<file path="config.mk">
export PLATFORM = ihp-sg13g2
export DESIGN_NAME = dk_sfx_sequencer
export DESIGN_NICKNAME = d
export VERILOG_FILES = /design/src/rtl/dk_sfx_sequencer.sv
export SDC_FILE = /design/constraint.sdc
export NUM_CORES = 1
export LEC_CHECK = 0
export BUFFER_PORTS_ARGS = -buffer_cell sg13g2_buf_2
export CELL_PAD_IN_SITES_DETAIL_PLACEMENT = 1
export CELL_PAD_IN_SITES_GLOBAL_PLACEMENT = 1
export CORE_ASPECT_RATIO = 0.9
export CORE_MARGIN = 17
export CORE_UTILIZATION = 52
export DETAILED_ROUTE_END_ITERATION = 16
export PLACE_DENSITY_LB_ADDON = 0.1
export REMOVE_ABC_BUFFERS = 1
export SLEW_MARGIN = 10
export SYNTH_ARGS = -nofsm -noshare
export SYNTH_HDL_FRONTEND = slang
export SYNTH_SLANG_ARGS = --single-unit
</file>
<file path="constraint.sdc">
create_clock -name clk -period 1.9 [get_ports clk]
set_clock_uncertainty 0.2 [all_clocks]
set_input_delay 0.095 -clock clk [delete_from_list [all_inputs] [get_ports clk]]
set_output_delay 0.095 -clock clk [all_outputs]
set_load 0.005 [all_outputs]
</file>
<file path="src/rtl/dk_sfx_sequencer.sv">
// Sample-rate strobe generator and trigger sequencer for the discrete sound blocks.
// CPU latch levels become sample-aligned active-low enables with minimum on/off times.
module dk_sfx_sequencer #(
  parameter int CLOCK_RATE  = 768000,
  parameter int SAMPLE_RATE = 48000,
  parameter int NUM_CH      = 3,
  parameter int MIN_ON      = 4,
  parameter int MIN_OFF     = 8
) (
  input  logic              clk,
  input  logic              I_RSTn,
  input  logic [NUM_CH-1:0] trig,
  output logic              audio_clk_en,
  output logic [NUM_CH-1:0] sfx_en_n,
  output logic [NUM_CH-1:0] busy
);

  localparam int DIV     = CLOCK_RATE / SAMPLE_RATE;
  localparam int DIV_W   = (DIV > 2) ? $clog2(DIV) : 1;
  localparam int REM_MAX = (MIN_ON > MIN_OFF) ? MIN_ON : MIN_OFF;
  localparam int REM_W   = ($clog2(REM_MAX) > 0) ? $clog2(REM_MAX) : 1;

  localparam logic [DIV_W-1:0] DIV_LAST = DIV_W'(DIV - 1);
  localparam logic [DIV_W-1:0] DIV_PRE  = DIV_W'(DIV - 2);
  localparam logic [REM_W-1:0] ON_LOAD  = REM_W'(MIN_ON - 1);
  localparam logic [REM_W-1:0] OFF_LOAD = REM_W'(MIN_OFF - 1);
  localparam logic [REM_W-1:0] REM_ZERO = {REM_W{1'b0}};
  localparam logic [REM_W-1:0] REM_ONE  = REM_W'(1);

  typedef enum logic [1:0] {
    ST_IDLE    = 2'd0,
    ST_ON      = 2'd1,
    ST_HOLDOFF = 2'd2
  } state_t;

  logic [DIV_W-1:0]  div_cnt_r;
  logic              strobe_r;
  logic [NUM_CH-1:0] trig_q_r;
  logic [NUM_CH-1:0] pending_r;
  logic [NUM_CH-1:0] en_n_r;
  logic [NUM_CH-1:0] busy_r;
  state_t            state_r [NUM_CH];
  logic [REM_W-1:0]  rem_r [NUM_CH];

  logic [NUM_CH-1:0] edge_s;
  logic [NUM_CH-1:0] consume_s;
  logic [NUM_CH-1:0] pending_next_s;
  state_t            state_next_s [NUM_CH];
  logic [REM_W-1:0]  rem_next_s [NUM_CH];

  assign audio_clk_en = strobe_r;
  assign sfx_en_n     = en_n_r;
  assign busy         = busy_r;

  // Channel next-state and one-deep request queue; FSMs advance only in strobe cycles.
  always_comb begin
    edge_s    = trig & ~trig_q_r;
    consume_s = {NUM_CH{1'b0}};
    for (int ch = 0; ch < NUM_CH; ch++) begin
      state_next_s[ch] = state_r[ch];
      rem_next_s[ch]   = rem_r[ch];
      if (strobe_r) begin
        case (state_r[ch])
          ST_IDLE: begin
            if (pending_r[ch]) begin
              state_next_s[ch] = ST_ON;
              rem_next_s[ch]   = ON_LOAD;
              consume_s[ch]    = 1'b1;
            end else begin
              state_next_s[ch] = ST_IDLE;
            end
          end
          ST_ON: begin
            if (rem_r[ch] != REM_ZERO) begin
              rem_next_s[ch] = rem_r[ch] - REM_ONE;
            end else if (!trig[ch]) begin
              state_next_s[ch] = ST_HOLDOFF;
              rem_next_s[ch]   = OFF_LOAD;
            end else begin
              state_next_s[ch] = ST_ON;
            end
          end
          ST_HOLDOFF: begin
            if (rem_r[ch] != REM_ZERO) begin
              rem_next_s[ch] = rem_r[ch] - REM_ONE;
            end else if (pending_r[ch]) begin
              state_next_s[ch] = ST_ON;
              rem_next_s[ch]   = ON_LOAD;
              consume_s[ch]    = 1'b1;
            end else begin
              state_next_s[ch] = ST_IDLE;
            end
          end
          default: begin
            state_next_s[ch] = ST_IDLE;
            rem_next_s[ch]   = REM_ZERO;
          end
        endcase
      end else begin
        state_next_s[ch] = state_r[ch];
      end
    end
    // A fresh edge in a consume cycle must survive, so it is OR-ed in last.
    pending_next_s = (pending_r & ~consume_s) | edge_s;
  end

  // Divider, strobe, edge history, channel state and next-state-decoded outputs.
  always_ff @(posedge clk) begin
    if (!I_RSTn) begin
      div_cnt_r <= {DIV_W{1'b0}};
      strobe_r  <= 1'b0;
      trig_q_r  <= {NUM_CH{1'b0}};
      pending_r <= {NUM_CH{1'b0}};
      en_n_r    <= {NUM_CH{1'b1}};
      busy_r    <= {NUM_CH{1'b0}};
      for (int ch = 0; ch < NUM_CH; ch++) begin
        state_r[ch] <= ST_IDLE;
        rem_r[ch]   <= REM_ZERO;
      end
    end else begin
      div_cnt_r <= (div_cnt_r == DIV_LAST) ? {DIV_W{1'b0}} : div_cnt_r + DIV_W'(1);
      strobe_r  <= (div_cnt_r == DIV_PRE);
      trig_q_r  <= trig;
      pending_r <= pending_next_s;
      for (int ch = 0; ch < NUM_CH; ch++) begin
        state_r[ch] <= state_next_s[ch];
        rem_r[ch]   <= rem_next_s[ch];
        en_n_r[ch]  <= (state_next_s[ch] != ST_ON);
        busy_r[ch]  <= (state_next_s[ch] != ST_IDLE) | pending_next_s[ch];
      end
    end
  end

endmodule

</file>
==> flow_metrics.env, run 1 <==
export IMPL_cap_viol_max_count=0
export IMPL_hold_class="flip-flop to flip-flop"
export IMPL_rsz0062_at_grt="false"
export IMPL_power_density_nw_per_um2=356
export IMPL_clock_latency_ps=220
export IMPL_root_buffer="buf_4"
export IMPL_worst_slew_pin_slew_ps=228
export IMPL_antenna_cells=0
export IMPL_metal3_length_um=2510
export IMPL_synth_commonest_cells="32 x dfrbpq_1, 25 x o21ai_1, 21 x nor2_1"
export IMPL_worstPathRequired_ps=1810
export IMPL_grt_max_degree=9
export IMPL_startpoint="state_r[0][2]"
export IMPL_r2r_end="busy[1]"
export IMPL_cts_setup_buffers=0
export IMPL_relSlewSlack=0.909
export IMPL_core_rowCount=19
export IMPL_final_setup_tns_ps=0
export IMPL_vias_per_cell=6.00
export IMPL_gr_total_overflow=0
export IMPL_ir_drop_uv=3660
export IMPL_synthDistinctLibCells=32
export IMPL_syn_avg_cell_area_sq_um=15.8
export IMPL_critical_path_class="flip-flop to flip-flop"
export IMPL_status="finished clean"
export IMPL_fin_cells=264
export IMPL_synth_top_area_share=0.477
export IMPL_grt_antenna_before_repair=0
export IMPL_synth_seq_cells=32
export IMPL_ys_seq_area_frac=0.477
export IMPL_die_h_um=109
export IMPL_synth_area_leader_cell="dfrbpq_1"
export IMPL_start_kind="flip-flop"
export IMPL_place_gp_congestion=0.503
export IMPL_p_leak_nw=126
export IMPL_clk_path_buf_depth=2
export IMPL_yosysWarnings=3
export IMPL_path_clk_slew_ps=40
export IMPL_cts_resized=0
export IMPL_initial_utilization=0.551
export IMPL_ant_nets=0
export IMPL_critPathCapture="busy[1]"
export IMPL_grtUsageTotal=0.0688
export IMPL_area_growth_pct=13.1
export IMPL_slew_viol_final=0
export IMPL_fmax_ghz=0.771
export IMPL_ctsHtreeMaxLevel=3
export IMPL_io_pins=12
export IMPL_cp_arrival_ps=1210
export IMPL_synth_area_top_cells="dfrbpq_1 48%, o21ai_1 6.9%, nor2_1 4.6%"
export IMPL_timing_final_crit_period_ps=1300
export IMPL_finalNetCount=271
export IMPL_wl_metal2_um=3280
export IMPL_wl_per_cell_um=22.1
export IMPL_drv_fanout=0
export IMPL_cts_sinks=32
export IMPL_vias=1583
export IMPL_coreArea_sq_um=5960
export IMPL_synth_main_ff_cell="dfrbpq_1"
export IMPL_reg2regPathDepth=6
export IMPL_netlist_area_sq_um=3290
export IMPL_min_period_over_period=0.683
export IMPL_crit_path_end_kind="flip-flop"
export IMPL_routed_wl_um=5830
export IMPL_dieArea_sq_um=12900
export IMPL_drt_pre_antenna_iters=4
export IMPL_die_w_um=118
export IMPL_hold_violations=0
export IMPL_cts_tree="done"
export IMPL_dp_cells=251
export IMPL_yosysMostFrequentCell="dfrbpq_1"
export IMPL_drive_above_1_share=0.106
export IMPL_nWellTaps=0
export IMPL_drcViolationCount=0
export IMPL_dp_hpwl_um=4440
export IMPL_metal4_length_um=41
export IMPL_rrSetupSlack_ps=600
export IMPL_cp_max_fo=6
export IMPL_drtIter0Drc=114
export IMPL_io_buffers=11
export IMPL_grt_pass1_vias=1686
export IMPL_timing_rr_start="state_r[0][2]"
export IMPL_setup_viol=0
export IMPL_grt_pass1_wl_um=10100
export IMPL_synth_cells=208
export IMPL_numCtsBuffers=9
## what timing repair did
action | CTS | global route
endpoints found under the setup margin | 0 | 0
hold buffers | 4 | 0
hold endpoints to repair | 15 | 0
## kinds of logic after synthesis
family | Yosys count | synth area share
other | 1 | 0.00221
DFF | 32 | 0.477
and+or+nand+nor | 99 | 0.279
buffers and inverters | 22 | 0.0729
AOI/OAI and AO/OA | 47 | 0.137
xor gates and xnor gates | 7 | 0.0309
## state kept, by name, summed over array words and instances, names as in the netlist
signal and count:
rem_r 9, state_r 6, div_cnt_r 4, busy 3, pending_r 3, sfx_en_n 3, trig_q_r 3, audio_clk_en 1
## layout make-up
class | count | area, sq um
clock buffers | 9 | 131
multi-input cells | 153 | 1470
tie cells | 32 | 232
repair buffers | 28 | 261
fillers | 419 | 2250
inverters | 10 | 54.4
flip-flops and latches | 32 | 1570
## per-stage QoR
| stage | worst slack [ps] | utilization | power, mW | instance area, sq um | hold slack (ps) |
|---|---|---|---|---|---|
| final | 603 | 0.623 | 1.32 | 3720 | 103 |
| after global routing | 504 | 0.623 | 1.37 | 3720 | 110 |
| after CTS | 608 | 0.623 | 1.33 | 3720 | 103 |
| after detailed placement | 621 | 0.591 | 0.997 | 3520 | 85.4 |
| after global placement | 659 | 0.591 | 0.994 | 3520 | 89.2 |
| after floorplan | 701 | - | 0.973 | 3330 | -18.5 |
## power breakdown
part	switching [mW]	internal [mW]
clock network	0.156	0.173
logic	0.0346	0.0268
registers	0.00979	0.922
total	0.200	1.12
## worst min path at each step
| stage | end | start | cells past startpoint | slack, ps |
|---|---|---|---|---|
| floorplan | trig_q_r[1] | trig[1] | 1 | -20 |
| global placement | trig_q_r[1] | trig[1] | 2 | 90 |
| detailed placement | trig_q_r[2] | trig[2] | 2 | 90 |
| CTS | audio_clk_en | div_cnt_r[3] | 1 | 100 |
| global route | audio_clk_en | div_cnt_r[3] | 1 | 110 |
| finish | audio_clk_en | div_cnt_r[3] | 1 | 100 |
## layer usage
layer   track usage  vias to the layer above  part of all wire
Metal1            -                      825                 -
Metal2        0.177                      743              0.56
Metal3        0.107                       15              0.43
Metal4            0                        0            0.0070
Metal5            0                        -                 0
## layout by cell type, fill, tap and decap left out, types with 2 or more instances in the layout
cell type / n
dfrbpq_1: 32
tiehi: 32
o21ai_1: 25
nor2_1: 21
nand2b_1: 13
nand3_1: 13
nand2_1: 13
buf_2: 12
buf_1: 12
a21oi_1: 11
inv_1: 10
buf_4: 9
a22oi_1: 8
nor2b_1: 7
nand4_1: 7
and2_1: 6
xnor2_1: 4
nor3_1: 4
dlygate4sd3_1: 4
a21o_1: 3
or3_1: 3
xor2_1: 3
nor4_2: 2
nor3_2: 2
or2_1: 2
## worst max-delay path: stages (launching register included)
cell      delay, ps
dfrbpq_1        240
buf_1           150
nor2b_2         180
and2_1          140
a22oi_1         110
nor2_2           70
or3_1            90
(Power assumes the default switching activity.)
==> inputs of run 2 (changes only) <==
CORE_UTILIZATION = 48   (was 52)
clock period = 1.3 ns   (was 1.9 ns; I/O delays follow)
==> run 2 against run 1 <==
Net effect:
- critical path depth rose by 1
- wire length rose by 1.8%
- via count fell by 0.38%
- count of clock-buffer cells in the layout did not move
- cell count rose by 2.7%
- setup slack got worse by 570 ps
==> flow_metrics.env, run 2 (synthesis results as in run 1) <==
export IMPL_worstPathRequired_ps=1200
export IMPL_cp_max_fo=5
export IMPL_final_common_cell="tiehi"
export IMPL_area_growth_pct=15.0
export IMPL_cts_sinks=32
export IMPL_relSlewSlack=0.921
export IMPL_critical_path_class="input pin to flip-flop"
export IMPL_path_clk_slew_ps=40
export IMPL_die_w_um=121
export IMPL_io_pins=12
export IMPL_worst_slew_pin_slew_ps=197
export IMPL_numCtsBuffers=9
export IMPL_reg2regPathDepth=5
export IMPL_timing_rr_start="rem_r[0][4]"
export IMPL_ctsHtreeMaxLevel=3
export IMPL_hold_path_end="div_cnt_r[0]"
export IMPL_hold_class="flip-flop to flip-flop"
export IMPL_switching_power_mw=0.280
export IMPL_p_clk_frac=0.243
export IMPL_min_period_over_period=0.973
export IMPL_drive_above_1_share=0.114
export IMPL_final_setup_tns_ps=0
export IMPL_hold_depth=1
export IMPL_cpLargestDelayFamily="simple AND/OR/NAND/NOR gates"
export IMPL_grt_pass1_wl_um=9890
export IMPL_clk_path_buf_depth=2
export IMPL_dp_cells=254
export IMPL_coreArea_sq_um=6570
export IMPL_grtUsageTotal=0.0647
export IMPL_cts_tree="done"
export IMPL_hold_violations=0
export IMPL_dp_hpwl_um=4530
export IMPL_io_buffers=11
export IMPL_vias_per_cell=5.82
export IMPL_cap_viol_max_count=0
export IMPL_reg_largest_list="rem_r: 9 flops, state_r: 6 flops, div_cnt_r: 4 flops"
export IMPL_nWellTaps=0
export IMPL_largest_reg_flops=9
export IMPL_power_total_mw=1.92
export IMPL_mostFrequentLayoutCells="32 x tiehi, 31 x dfrbpq_1, 25 x o21ai_1, 21 x nor2_1, 17 x buf_1"
export IMPL_whs_ps=131
export IMPL_top_register="rem_r"
export IMPL_p_int_mw=1.64
export IMPL_wl_per_cell_um=21.9
export IMPL_antenna_cells=0
export IMPL_setup_viol=0
export IMPL_die_h_um=112
export IMPL_routed_wl_um=5930
export IMPL_cp_slowest_stage_delay_ps=360
export IMPL_p_comb_frac=0.048
export IMPL_cp_arrival_ps=1170
export IMPL_place_gp_congestion=0.449
export IMPL_p_sw_frac=0.146
export IMPL_status="finished clean"
export IMPL_fin_cells=271
export IMPL_drcViolationCount=0
export IMPL_r2r_end="busy[1]"
export IMPL_timing_final_crit_period_ps=1260
export IMPL_rrSetupSlack_ps=110
export IMPL_startpoint="trig[1]"
export IMPL_p_seq_frac=0.709
export IMPL_ir_drop_uv=3540
export IMPL_fmax_ghz=0.791
export IMPL_critPathSlowestCell="dlygate4sd3_1"
export IMPL_drtIter0Drc=55
export IMPL_start_kind="input pin"
export IMPL_clock_latency_ps=220
export IMPL_drv_fanout=0
export IMPL_fin_util=0.575
export IMPL_path_buf_inv=2
export IMPL_drt_pre_antenna_iters=4
export IMPL_initial_utilization=0.500
export IMPL_root_buffer="buf_4"
export IMPL_p_leak_nw=156
export IMPL_cp_cell_sequence="dlygate4sd3_1, buf_2, nor4_2, nand2b_1, nand4_1, and2_2, or3_1"
export IMPL_gr_total_overflow=0
export IMPL_grt_max_degree=9
export IMPL_min_from="div_cnt_r[0]"
export IMPL_vias=1577
export IMPL_grt_pass1_vias=1653
export IMPL_dieArea_sq_um=13600
export IMPL_finalNetCount=278
export IMPL_crit_path_end_kind="flip-flop"
export IMPL_ant_nets=0
export IMPL_slew_viol_final=0
export IMPL_grt_antenna_before_repair=0
export IMPL_core_rowCount=20
export IMPL_power_density_nw_per_um2=508
-- run 2: changes by cell type in the layout (fill, tap and decap cells not counted) --
cell / previous run / this run
buf_1: 12 / 17
buf_2: 12 / 13
buf_4: 9 / 10
dfrbpq_1: 32 / 31
dfrbpq_2: 0 / 1
-- run 2: how the worst max path moves through the flow --
stage / end / slack (ps) / cells past startpoint
floorplan: busy[1] / 100 / 4
global placement: busy[1] / 120 / 5
detailed placement: busy[1] / 70 / 5
CTS: busy[1] / 40 / 5
global route: busy[1] / -9 / 7
finish: busy[1] / 40 / 7
-- run 2: timing repair --
action                     4_1_cts  5_1_grt
hold buffers                     4        0
resized for setup                0        2
hold endpoints to repair        17        0
setup buffers                    0        4
setup endpoints to repair        0        2
-- run 2: area by class of cell --
| type | count | area (sq um) |
|---|---|---|
| Timing Repair Buffer | 35 | 321 |
| Tie cell | 32 | 232 |
| Sequential cell | 32 | 1570 |
| Inverter | 10 | 54.4 |
| Fill cell | 479 | 2790 |
| Clock buffer | 9 | 131 |
| Multi-Input combinational cell | 153 | 1470 |
-- run 2: layer usage --
metal | GRT usage | routed length [um] | up-vias
Metal1 | - | - | 837
Metal2 | 0.175 | 3460 | 714
Metal3 | 0.0935 | 2310 | 26
Metal4 | 0 | 164 | 0
Metal5 | 0 | 0 | -
-- run 2: power groups by stage --
stage	logic [mW]	clock network (mW)	registers, mW
3_3_place_gp	0.0768	0	1.37
4_1_cts	0.0888	0.483	1.36
5_1_grt	0.104	0.521	1.36
2_1_floorplan	0.0505	0	1.37
3_5_place_dp	0.0807	0	1.38
6_report	0.0916	0.467	1.36
-- run 2: metrics by stage --
stage,area [sq um],setup slack (ps)
after floorplan,3330,101
after global placement,3550,116
after detailed placement,3550,70.2
after CTS,3740,44.3
after global routing,3780,-8.64
final,3780,35.3
==> inputs of run 3 (changes only) <==
BUFFER_PORTS_ARGS = -buffer_cell sg13g2_buf_4   (was -buffer_cell sg13g2_buf_2)
CAP_MARGIN = 20   (was unset)
CTS_CLUSTER_DIAMETER = 200   (was unset)
==> run 3 against run 2 <==
Net effect:
- hold slack lost 120 ps
- sequential cell count is the same
- sequential power is essentially flat
- critical path depth is the same
- via count grew 3.9%
- critical endpoint unchanged
- largest power group unchanged
==> flow_metrics.env, run 3 (synthesis results as in run 1) <==
export IMPL_ant_nets=0
export IMPL_start_kind="input pin"
export IMPL_drive_above_1_share=0.120
export IMPL_clock_latency_ps=220
export IMPL_path_buf_inv=2
export IMPL_die_h_um=112
export IMPL_vias=1639
export IMPL_largest_reg_flops=9
export IMPL_grt_pass1_vias=1683
export IMPL_p_int_mw=1.65
export IMPL_drv_fanout=0
export IMPL_cpLargestDelayFamily="simple AND/OR/NAND/NOR gates"
export IMPL_fin_cells=275
export IMPL_area_growth_pct=18.7
export IMPL_p_comb_frac=0.055
export IMPL_gr_total_overflow=0
export IMPL_power_total_mw=1.95
export IMPL_grt_max_degree=9
export IMPL_hold_class="input pin to flip-flop"
export IMPL_coreArea_sq_um=6570
export IMPL_p_seq_frac=0.700
export IMPL_grtUsageTotal=0.0668
export IMPL_cp_arrival_ps=1160
export IMPL_relSlewSlack=0.918
export IMPL_timing_rr_start="pending_r[2]"
export IMPL_grt_pass1_wl_um=10200
export IMPL_reg_largest_list="rem_r: 9 flops, state_r: 6 flops, div_cnt_r: 4 flops"
export IMPL_mostFrequentLayoutCells="32 x dfrbpq_1, 32 x tiehi, 25 x o21ai_1, 21 x nor2_1, 21 x buf_4"
export IMPL_hold_violations=0
export IMPL_io_buffers=11
export IMPL_status="finished clean"
export IMPL_timing_final_crit_period_ps=1260
export IMPL_critPathSlowestCell="dlygate4sd3_1"
export IMPL_worstPathRequired_ps=1200
export IMPL_drtIter0Drc=73
export IMPL_drt_pre_antenna_iters=4
export IMPL_crit_path_end_kind="flip-flop"
export IMPL_die_w_um=121
export IMPL_min_from="I_RSTn"
export IMPL_ctsHtreeMaxLevel=3
export IMPL_critical_path_class="input pin to flip-flop"
export IMPL_vias_per_cell=5.96
export IMPL_nFillCells=471
export IMPL_antenna_cells=0
export IMPL_cts_tree="done"
export IMPL_worst_slew_pin_slew_ps=206
export IMPL_dp_cells=256
export IMPL_cap_viol_max_count=0
export IMPL_clk_path_buf_depth=2
export IMPL_wl_per_cell_um=21.9
export IMPL_final_setup_tns_ps=0
export IMPL_startpoint="trig[1]"
export IMPL_ir_drop_uv=3780
export IMPL_place_gp_congestion=0.449
export IMPL_regArea_sq_um=1570
export IMPL_initial_utilization=0.500
export IMPL_nWellTaps=0
export IMPL_root_buffer="buf_4"
export IMPL_dp_hpwl_um=4520
export IMPL_top_register="rem_r"
export IMPL_grt_antenna_before_repair=0
export IMPL_cts_sinks=32
export IMPL_cp_max_fo=5
export IMPL_whs_ps=13.0
export IMPL_power_density_nw_per_um2=499
export IMPL_cp_cell_sequence="dlygate4sd3_1, buf_4, nor4_2, nand2b_1, nand4_1, and2_2, or3_1"
export IMPL_io_pins=12
export IMPL_drcViolationCount=0
export IMPL_dieArea_sq_um=13600
export IMPL_min_period_over_period=0.972
export IMPL_core_rowCount=20
export IMPL_fin_util=0.594
export IMPL_slew_viol_final=0
export IMPL_p_clk_frac=0.245
export IMPL_p_sw_frac=0.149
export IMPL_fmax_ghz=0.792
export IMPL_routed_wl_um=6030
export IMPL_p_leak_nw=152
export IMPL_cp_slowest_stage_delay_ps=360
export IMPL_numCtsBuffers=9
export IMPL_multi_input_area_sq_um=1480
export IMPL_switching_power_mw=0.291
export IMPL_finalNetCount=282
export IMPL_path_clk_slew_ps=40
export IMPL_setup_viol=0
==> run 3: changes by cell type in the layout (fill, tap and decap cells not counted), sizes merged <==
cell | previous run | this run
buf | 40 | 41
dlygate4sd3 | 4 | 7
==> run 3: routing by layer <==
metal	track usage	part of all wire	wire, um	vias up
Metal1	-	-	-	842
Metal2	0.183	0.56	3350	763
Metal4	0.00104	0.027	164	0
Metal5	0	0	0	-
Metal3	0.0937	0.42	2510	34
==> run 3: power by group through the flow <==
stage	clock, mW	combinational (mW)	sequential [mW]
after floorplan	0	0.0505	1.37
after global placement	0	0.0837	1.37
after detailed placement	0	0.0875	1.38
after CTS	0.492	0.101	1.36
after global routing	0.544	0.119	1.36
final	0.476	0.107	1.36
==> run 3: cell type report <==
type                            count  area share
Sequential cell                    32       0.402
Timing Repair Buffer               39       0.113
Multi-Input combinational cell    153       0.378
Tie cell                           32      0.0595
Clock buffer                        9      0.0335
Inverter                           10      0.0140
==> run 3: stage by stage <==
step / setup WS [ps] / cell area, sq um
floorplan: 101 / 3330
global placement: 112 / 3620
detailed placement: 65.0 / 3620
CTS: 9.68 / 3870
global route: -21.4 / 3900
finish: 36.6 / 3900
==> run 3: final timing paths <==
check             cells after the start           end  slack (ps)
setup / recovery                      7       busy[1]          40
hold reg to reg                       1  audio_clk_en         120
setup reg to reg                      4       busy[2]          40
hold / removal                        4   rem_r[0][2]          10
==> run 3: worst register-to-register path: cells and delay by family, from the launching register on <==
kind	cells	stage delay [ps]
buffers and inverters	1	390
DFF	1	250
and+or+nand+nor	2	180
AOI/OAI and AO/OA	1	120
==> run 3: repair_timing <==
action                                  in CTS  in global routing
endpoints found under the hold margin       17                  1
setup buffers                                0                  3
hold buffers                                 7                  1
gates resized for setup                      0                  3
endpoints found under the setup margin       0                  4
